**src/rtl/pll_drp_ctrl.sv**
```systemverilog
// Walks a NUM_REGS-entry table doing DRP read-modify-write with the PLL held in reset, then waits for a fresh lock.
// Outputs are registered (1 cycle after the state decision); each DRP access stalls until DRDY, SEN is ignored unless idle.
// Optional macro PLL_DRP_TIMEOUT_EN bounds every wait by TIMEOUT cycles and adds a sticky ERROR state.
module pll_drp_ctrl #(
    parameter int NUM_REGS = 9,
    parameter int TIMEOUT  = 1023
) (
    input  logic        DCLK,
    input  logic        RST_N,
    input  logic        SEN,
    output logic        SRDY,
    output logic        BUSY,
    output logic        ERR,
    output logic [4:0]  TBL_IDX,
    input  logic [38:0] TBL_ENTRY,
    output logic [6:0]  DADDR,
    output logic        DEN,
    output logic        DWE,
    output logic [15:0] DI,
    input  logic [15:0] DO,
    input  logic        DRDY,
    input  logic        LOCKED,
    output logic        PLL_RST
);
    typedef enum logic [3:0] {
        IDLE, ASSERT_RST, READ, WAIT_R, MODIFY, WRITE, WAIT_W, NEXT, WAIT_LOCK, DONE
`ifdef PLL_DRP_TIMEOUT_EN
        , ERROR
`endif
    } state_t;

    localparam logic [4:0] LAST_IDX = 5'(NUM_REGS - 1);

    state_t      state_q, state_d;
    logic [4:0]  tbl_idx_q, tbl_idx_d;
    logic        last_q, last_d;
    logic        lock_low_q, lock_low_d;
    logic [15:0] rd_dat_q, rd_dat_d;
    logic        den_q, den_d, dwe_q, dwe_d;
    logic [6:0]  daddr_q, daddr_d;
    logic [15:0] di_q, di_d;
    logic        pll_rst_q, pll_rst_d;
    logic        srdy_q, srdy_d, busy_q, busy_d;

    logic [15:0] ent_mask, ent_data;
    assign ent_mask = TBL_ENTRY[31:16];
    assign ent_data = TBL_ENTRY[15:0];

`ifdef PLL_DRP_TIMEOUT_EN
    localparam int CNT_W = $clog2(TIMEOUT + 1);
    logic [CNT_W-1:0] cnt_q, cnt_d;
    logic             err_q, err_d;
`endif

    always_comb begin
        state_d    = state_q;
        tbl_idx_d  = tbl_idx_q;
        last_d     = last_q;
        lock_low_d = lock_low_q;
        rd_dat_d   = rd_dat_q;
        case (state_q)
            IDLE: if (SEN) begin
                tbl_idx_d = '0;
                last_d    = 1'b0;
                state_d   = ASSERT_RST;
            end
            ASSERT_RST: state_d = READ;
            READ:       state_d = WAIT_R;
            WAIT_R: if (DRDY) begin
                rd_dat_d = DO;
                state_d  = MODIFY;
            end
            MODIFY:     state_d = WRITE;
            WRITE:      state_d = WAIT_W;
            // Index advances on entry to NEXT so the new ADDR is already on TBL_ENTRY when READ's DADDR is registered.
            WAIT_W: if (DRDY) begin
                state_d = NEXT;
                if (tbl_idx_q == LAST_IDX) last_d = 1'b1;
                else                       tbl_idx_d = tbl_idx_q + 5'd1;
            end
            NEXT: begin
                lock_low_d = 1'b0;
                state_d    = last_q ? WAIT_LOCK : READ;
            end
            // A stale LOCKED from before the reset must be seen low once before it counts.
            WAIT_LOCK: begin
                if (LOCKED && lock_low_q) state_d = DONE;
                else if (!LOCKED)         lock_low_d = 1'b1;
            end
            DONE:       state_d = IDLE;
`ifdef PLL_DRP_TIMEOUT_EN
            ERROR: if (SEN) begin
                tbl_idx_d = '0;
                last_d    = 1'b0;
                state_d   = ASSERT_RST;
            end
`endif
            default:    state_d = IDLE;
        endcase

`ifdef PLL_DRP_TIMEOUT_EN
        cnt_d = '0;
        if (state_d == state_q && state_q inside {WAIT_R, WAIT_W, WAIT_LOCK}) begin
            if (cnt_q == CNT_W'(TIMEOUT - 1)) state_d = ERROR;
            else                              cnt_d = cnt_q + 1'b1;
        end
        err_d = (state_d == ERROR);
`endif

        den_d     = (state_d == READ) || (state_d == WRITE);
        dwe_d     = (state_d == WRITE);
        daddr_d   = den_d ? TBL_ENTRY[38:32] : 7'd0;
        di_d      = dwe_d ? ((rd_dat_q & ent_mask) | (ent_data & ~ent_mask)) : 16'd0;
        pll_rst_d = !(state_d inside {IDLE, WAIT_LOCK, DONE});
        srdy_d    = (state_d == DONE);
        busy_d    = (state_d != IDLE);
    end

    always_ff @(posedge DCLK or negedge RST_N) begin
        if (!RST_N) begin
            state_q    <= IDLE;
            tbl_idx_q  <= '0;
            last_q     <= 1'b0;
            lock_low_q <= 1'b0;
            rd_dat_q   <= '0;
            den_q      <= 1'b0;
            dwe_q      <= 1'b0;
            daddr_q    <= '0;
            di_q       <= '0;
            pll_rst_q  <= 1'b1;
            srdy_q     <= 1'b0;
            busy_q     <= 1'b0;
        end else begin
            state_q    <= state_d;
            tbl_idx_q  <= tbl_idx_d;
            last_q     <= last_d;
            lock_low_q <= lock_low_d;
            rd_dat_q   <= rd_dat_d;
            den_q      <= den_d;
            dwe_q      <= dwe_d;
            daddr_q    <= daddr_d;
            di_q       <= di_d;
            pll_rst_q  <= pll_rst_d;
            srdy_q     <= srdy_d;
            busy_q     <= busy_d;
        end
    end

`ifdef PLL_DRP_TIMEOUT_EN
    always_ff @(posedge DCLK or negedge RST_N) begin
        if (!RST_N) begin
            cnt_q <= '0;
            err_q <= 1'b0;
        end else begin
            cnt_q <= cnt_d;
            err_q <= err_d;
        end
    end
    assign ERR = err_q;
`else
    assign ERR = 1'b0;
`endif

    assign TBL_IDX = tbl_idx_q;
    assign DEN     = den_q;
    assign DWE     = dwe_q;
    assign DADDR   = daddr_q;
    assign DI      = di_q;
    assign PLL_RST = pll_rst_q;
    assign SRDY    = srdy_q;
    assign BUSY    = busy_q;
endmodule

```
**config.mk**
```make
export PLATFORM = ihp-sg13g2
export DESIGN_NAME = pll_drp_ctrl
export DESIGN_NICKNAME = d
export VERILOG_FILES = /design/src/rtl/pll_drp_ctrl.sv
export SDC_FILE = /design/constraint.sdc
export NUM_CORES = 1
export LEC_CHECK = 0
export BUFFER_PORTS_ARGS = -buffer_cell sg13g2_buf_2
export CORE_AREA = 25 25 127 130
export CTS_CLUSTER_DIAMETER = 50
export CTS_CLUSTER_SIZE = 5
export DETAILED_ROUTE_END_ITERATION = 8
export DIE_AREA = 0 0 152 155
export MAX_ROUTING_LAYER = Metal4
export PLACE_DENSITY = 0.66
export SLEW_MARGIN = 30
export SYNTH_ARGS = -nofsm -noshare
export SYNTH_HDL_FRONTEND = slang
export SYNTH_SLANG_ARGS = --single-unit
```
**constraint.sdc**
```tcl
create_clock -name DCLK -period 1.2 [get_ports DCLK]
set_input_delay 0.12 -clock DCLK [delete_from_list [all_inputs] [get_ports DCLK]]
set_output_delay 0.12 -clock DCLK [all_outputs]
set_load 0.03 [all_outputs]
```
==> results of run 1 <==
==> cell usage after synthesis, types with 3 or more instances <==
cell,number,share of area
nor2b_1,19,0.040
nor2_1,24,0.041
dfrbpq_1,55,0.63
mux2_1,10,0.042
mux2_2,6,0.028
buf_8,3,0.017
nand2_1,7,0.012
a21o_1,5,0.015
nand4_1,3,0.0076
o21ai_1,7,0.015
or3_1,3,0.0089
and2_1,13,0.028
a21oi_1,21,0.044
inv_1,6,0.0076
nand3_1,4,0.0085
nand2b_1,4,0.0085
==> logic make-up (layout without fill, tap and decap cells) <==
logic type	Yosys count	in the layout	share of synthesized area
flops	55	55	0.629
other cells	1	1	0.00169
xor+xnor	1	1	0.00339
mux	16	16	0.0703
buf+inv	13	134	0.0318
compound gates	36	36	0.0835
simple gates	87	87	0.180
==> stage by stage <==
step | util | instances | setup slack, ns | hold WS [ns] | instance area (sq um)
6_report | 0.521 | 330 | 0.125 | 0.0309 | 5380
5_1_grt | 0.521 | 330 | 0.0258 | 0.0000272 | 5380
2_1_floorplan | - | 209 | 0.204 | 0.207 | 4280
3_5_place_dp | 0.500 | 314 | 0.132 | 0.272 | 5170
3_3_place_gp | 0.500 | 314 | 0.140 | 0.271 | 5170
4_1_cts | 0.513 | 324 | 0.121 | 0.0167 | 5300
==> timing repair <==
action | 4_1_cts | 5_1_grt
setup buffers | 0 | 2
hold endpoints to repair | 0 | 4
endpoints found under the setup margin | 0 | 1
hold buffers | 0 | 4
==> power by group through the flow <==
| stage | registers [W] | logic, W | clock network (W) |
|---|---|---|---|
| 2_1_floorplan | 0.00353 | 0.000790 | 0 |
| 3_3_place_gp | 0.00343 | 0.00124 | 0 |
| 3_5_place_dp | 0.00343 | 0.00125 | 0 |
| 4_1_cts | 0.00339 | 0.00126 | 0.000670 |
| 5_1_grt | 0.00344 | 0.00138 | 0.000736 |
| 6_report | 0.00339 | 0.00126 | 0.000646 |
==> layer usage <==
layer | up-vias | track usage | wire (um)
Metal1 | 990 | - | -
Metal2 | 767 | 0.122 | 4770
Metal3 | 2 | 0.0868 | 3980
Metal4 | 0 | 0 | 3
Metal5 | - | - | 0
==> layout make-up <==
class / instances / share of cell area
clock buffer: 9 / 0.0243
clock inverter: 1 / 0.00101
inverter: 6 / 0.00607
multi-input combinational: 140 / 0.268
sequential: 55 / 0.501
tie: 1 / 0.00135
timing repair buffer: 118 / 0.198
==> flip-flops by register name (all words and copies together) (netlist names) <==
signal	flops
lock_low_q	1
SRDY	1
DEN	1
rd_dat_q	16
PLL_RST	1
DWE	1
last_q	1
DI	16
BUSY	1
state_q	4
DADDR	7
TBL_IDX	5
==> final timing paths <==
check | start | end | slack, ns | cells past startpoint
max | state_q[1] | rd_dat_q[11] | 0.13 | 5
min | TBL_ENTRY[37] | DADDR[5] | 0.03 | 2
max reg2reg | state_q[1] | rd_dat_q[11] | 0.13 | 5
min reg2reg | rd_dat_q[6] | DI[6] | 0.31 | 2
max in group asynchronous | RST_N | DI[12] | 0.72 | 3
min in group asynchronous | RST_N | DADDR[4] | 0.20 | 2
==> worst reg2reg max path, delay by kind of cell, from the launching register on <==
family | cells | stage delay [ns]
flip-flops | 1 | 0.25
AND/OR/NAND/NOR | 3 | 0.34
multiplexers | 1 | 0.19
buffers and inverters | 1 | 0.18
==> summary.md, run 1 <==
| Metric | Value |
|---|---|
| Area of the multi-input gates | `between 0.001 and 0.0015 sq mm` |
| Min Tclk post-route | `~1.1 ns` |
| PortBufs | `92` |
| Comb pwr share | `0.237` |
| Distinct cell type count after synthesis | `29` |
| Mapped cell area | `0.00428 sq mm` |
| Core area | `between 0.01 and 0.015 sq mm` |
| Cell family with most CP delay | `simple AND/OR/NAND/NOR gates` |
| Clock Skews | `between 0.004 and 0.005 ns` |
| Post-Syn Nets | `around 270` |
| Most frequent cells in the layout | `96 x buf_2, 55 x dfrbpq_1, 24 x nor2_1` |
| Fmax | `about 930 MHz` |
| Setup TNS | `0 ns` |
| Fin nets | `391` |
| Die W | `152 um` |
| Ys Warns | `1` |
| Clock share of power | `0.122` |
| Worst skew pair latency | `~0.23 ns` |
| CP arrival | `1.19 ns` |
| Register bit count reported by yosys | `55` |
| GR Overflow Total | `0` |
| Clk sinks | `between 50 and 60` |
| Buffers plus inverters on the worst setup path | `1` |
| Tot GR Track Use | `0.0714` |
| RSZ-0062 raised after global routing | `false` |
| CTS tree | `built` |
| CTS max path bufs | `2` |
| Sequential area share after synthesis | `0.629` |
| NetSw | `between 0.001 and 0.0015 W` |
| Antenna cells | `0` |
| Maximum capacitance violations | `0` |
| Synth Instances | `209` |
| ANT nets after route | `0` |
| Pin count of the biggest net entering global routing | `9` |
| Global-route wire length before repair | `13000 um` |
| Vias | `1759` |
| Power per cell area | `982 mW/mm^2` |
| DP HPWL | `7180 um` |
| Endpoints failing hold | `0` |
| CP required | `between 1 and 1.5 ns` |
| Max-fanout violation count | `0` |
| DRC | `0` |
| Final Setup Violations | `0` |
| Relative slew slack | `0.894` |
| Power after layout | `about 0.0053 W` |
| CP peak stage delay | `~0.25 ns` |
| DR pass1 iterations | `4` |
| Share of cells above drive strength 1 | `0.355` |
| Flop pwr share | `0.640` |
| Resize count post-CTS | `0` |
| Post-Route WL | `approximately 8700 um` |
| RePlAce Congestion | `between 0.6 and 0.7` |
| Most common cell after layout, fill and taps aside | `buf_2` |
| Crit. End Element | `flip-flop` |
| Slowest CP cell | `dfrbpq_1` |
| Leak pwr | `roughly 340 nW` |
| CP Launch Type | `flip-flop` |
| Slew Viols, Final | `0` |
| H-Tree Depth | `3` |
| Antenna violations before repair | `0` |
| Ports | `94` |
| Cell-internal power | `slightly above 0.004 W` |
| Worst vdd ir | `5.14 mV` |
| Vias per cell | `5.33` |
| Area Growth Syn to Fin | `25.7%` |
| Cts bufs inserted | `9` |
| CTS clk-pin slew, worst paths | `0.05 ns` |
| Post-DR wirelength/cell | `26.5 um` |
| Storage cell area | `approximately 0.0027 sq mm` |
| Initial core utilization | `0.414` |
| Worst setup path class | `reg -> reg` |
| Vias in the first global route | `1907` |
| Worst Tran Pin Value | `0.266 ns` |
| Status | `completed` |
| Syn Area/Cell | `between 20 and 25 sq um` |
| Cells along the critical path | `and2_2 -> nand2_2 -> nor2_2 -> buf_2 -> mux2_1` |
| Iter 0 DRT Violations | `69` |
| Hold Crit Class | `in -> reg` |
| Rows | `27` |
| Filler cell count | `592` |
| Crit Path Max Fanout | `8` |
| Die Area | `~0.024 sq mm` |
| Clock Root Buffer | `buf_4` |
| Crit share post-route | `0.896` |
| N_taps | `0` |
| Die H | `155 um` |
| Sw frac | `0.226` |
| Post-synth top flop | `dfrbpq_1` |
(Power assumes the default switching activity.)
==> run 2, diff against run 1 <==
CORE_AREA = 25 25 119 122   (was 25 25 127 130)
DIE_AREA = 0 0 144 147   (was 0 0 152 155)
PLACE_DENSITY = 0.77   (was 0.66)
==> summary.md, run 2 (synthesized netlist as in run 1, its figures left out) <==
| Metric | Value |
|---|---|
| Initial core utilization | `0.487` |
| Endpoints failing hold | `0` |
| Max-fanout violation count | `0` |
| DP HPWL | `7520 um` |
| Worst hold endpoint | `DADDR[3]` |
| Die Area | `between 0.02 and 0.025 sq mm` |
| Post-Route WL | `roughly 9000 um` |
| CP arrival | `1.18 ns` |
| Post-CTS Hold Fix Bufs | `0` |
| Worst Tran Pin Value | `0.199 ns` |
| Tot GR Track Use | `0.0812` |
| Cell family with most CP delay | `simple AND/OR/NAND/NOR gates` |
| N_taps | `0` |
| Worst vdd ir | `~5.6 mV` |
| Slew Viols, Final | `0` |
| Final Setup Violations | `0` |
| Setup TNS | `0 ns` |
| CP Launch Type | `flip-flop` |
| Fin nets | `between 300 and 400` |
| Routed wl Metal3 | `approximately 4000 um` |
| Iter 0 DRT Violations | `93` |
| Vias | `about 1800` |
| FF-to-FF Start | `state_q[0]` |
| Post-DR wirelength/cell | `around 28 um` |
| CTS clk-pin slew, worst paths | `~0.050 ns` |
| Clock Root Buffer | `buf_4` |
| Vias per cell | `approximately 5.6` |
| Die H | `147 um` |
| RSZ-0062 raised after global routing | `false` |
| Cells along the critical path | `buf_1 -> nor2b_1 -> nand3_1 -> nor4_1 -> a21o_1` |
| Clock Skews | `0.00366 ns` |
| Core area | `around 0.0088 sq mm` |
| RePlAce Congestion | `roughly 0.7` |
| Slowest CP cell | `dfrbpq_1` |
| Crit. End Element | `flip-flop` |
| DR WL Metal4 | `between 40 and 50 um` |
| CP required | `about 1.3 ns` |
| Status | `completed` |
| Hold Crit Class | `in -> reg` |
| CP peak stage delay | `between 0.2 and 0.25 ns` |
| DR pass1 iterations | `4` |
| Leak pwr | `approximately 250 nW` |
| Global-route wire length before repair | `approximately 13000 um` |
| Most common cell after layout, fill and taps aside | `buf_2` |
| Most frequent cells in the layout | `97 x buf_2, 55 x dfrbpq_1, 24 x nor2_1` |
| Crit Reg-Reg Endpoint | `last_q` |
| WHS Path Cells | `2` |
| Power after layout | `~0.0053 W` |
| Worst skew pair latency | `about 0.23 ns` |
| CTS tree | `built` |
| DRC | `0` |
| Die W | `between 100 and 150 um` |
| Fmax | `around 950 MHz` |
| Vias in the first global route | `between 1500 and 2000` |
| Antenna violations before repair | `0` |
| Post-CTS setup buffer count | `0` |
| Pin count of the biggest net entering global routing | `9` |
| Hold_sp | `TBL_ENTRY[35]` |
| Rows | `25` |
| Worst setup path class | `reg -> reg` |
| Metal2 wire length | `4970 um` |
| Maximum capacitance violations | `0` |
| ANT nets after route | `0` |
| Power per cell area | `between 900 and 1000 mW/mm^2` |
| Resize count post-CTS | `0` |
| Antenna cells | `0` |
| H-Tree Depth | `3` |
| Buffers plus inverters on the worst setup path | `1` |
| Area Growth Syn to Fin | `23.9%` |
| Crit Path Max Fanout | `7` |
| GR Overflow Total | `0` |
| Clk sinks | `55` |
| Min Tclk post-route | `1.05 ns` |
| PortBufs | `92` |
| Ports | `94` |
| CTS max path bufs | `2` |
| Cts bufs inserted | `9` |
| Relative slew slack | `0.921` |
| Worst r2r path cells | `5` |
| Share of cells above drive strength 1 | `0.364` |
| Crit share post-route | `0.879` |
| R2R Setup Slk | `between 0.1 and 0.15 ns` |
## run 2: layout make-up
type / count / area (sq um)
flip-flops and latches: 55 / 2690
repair buffers: 112 / 989
inverters: 6 / 32.7
multi-input cells: 140 / 1440
clock buffers: 9 / 131
fillers: 460 / 3500
clock inverters: 1 / 5.44
tie cells: 1 / 7.26
## run 2: report_power, final
group	internal [W]	switching (W)
sequential	0.00319	0.000203
combinational	0.000619	0.000646
clock	0.000279	0.000359
total	0.00408	0.00121
## run 2: worst max-delay path by stage
stage | end | from | cells after the start
after floorplan | rd_dat_q[10] | state_q[0] | 6
after global placement | last_q | state_q[2] | 4
after detailed placement | rd_dat_q[2] | state_q[1] | 5
after CTS | last_q | state_q[0] | 5
after global routing | DADDR[6] | state_q[2] | 6
final | last_q | state_q[0] | 5
## run 2: routing by layer
metal / up-vias / part of all wire / track usage
Metal5: - / 0 / -
Metal4: 0 / 0.0047 / 0
Metal3: 12 / 0.44 / 0.0920
Metal2: 834 / 0.55 / 0.148
Metal1: 981 / - / -
## run 2: through the flow
stage	cell area, sq um	hold slack [ns]	instances	utilization	setup slack (ns)
finish	5300	0.0294	324	0.603	0.146
global route	5300	0.000546	324	0.603	0.0563
global placement	5170	0.271	314	0.587	0.194
CTS	5300	0.0172	324	0.603	0.161
detailed placement	5170	0.272	314	0.587	0.167
floorplan	4280	0.207	209	-	0.204
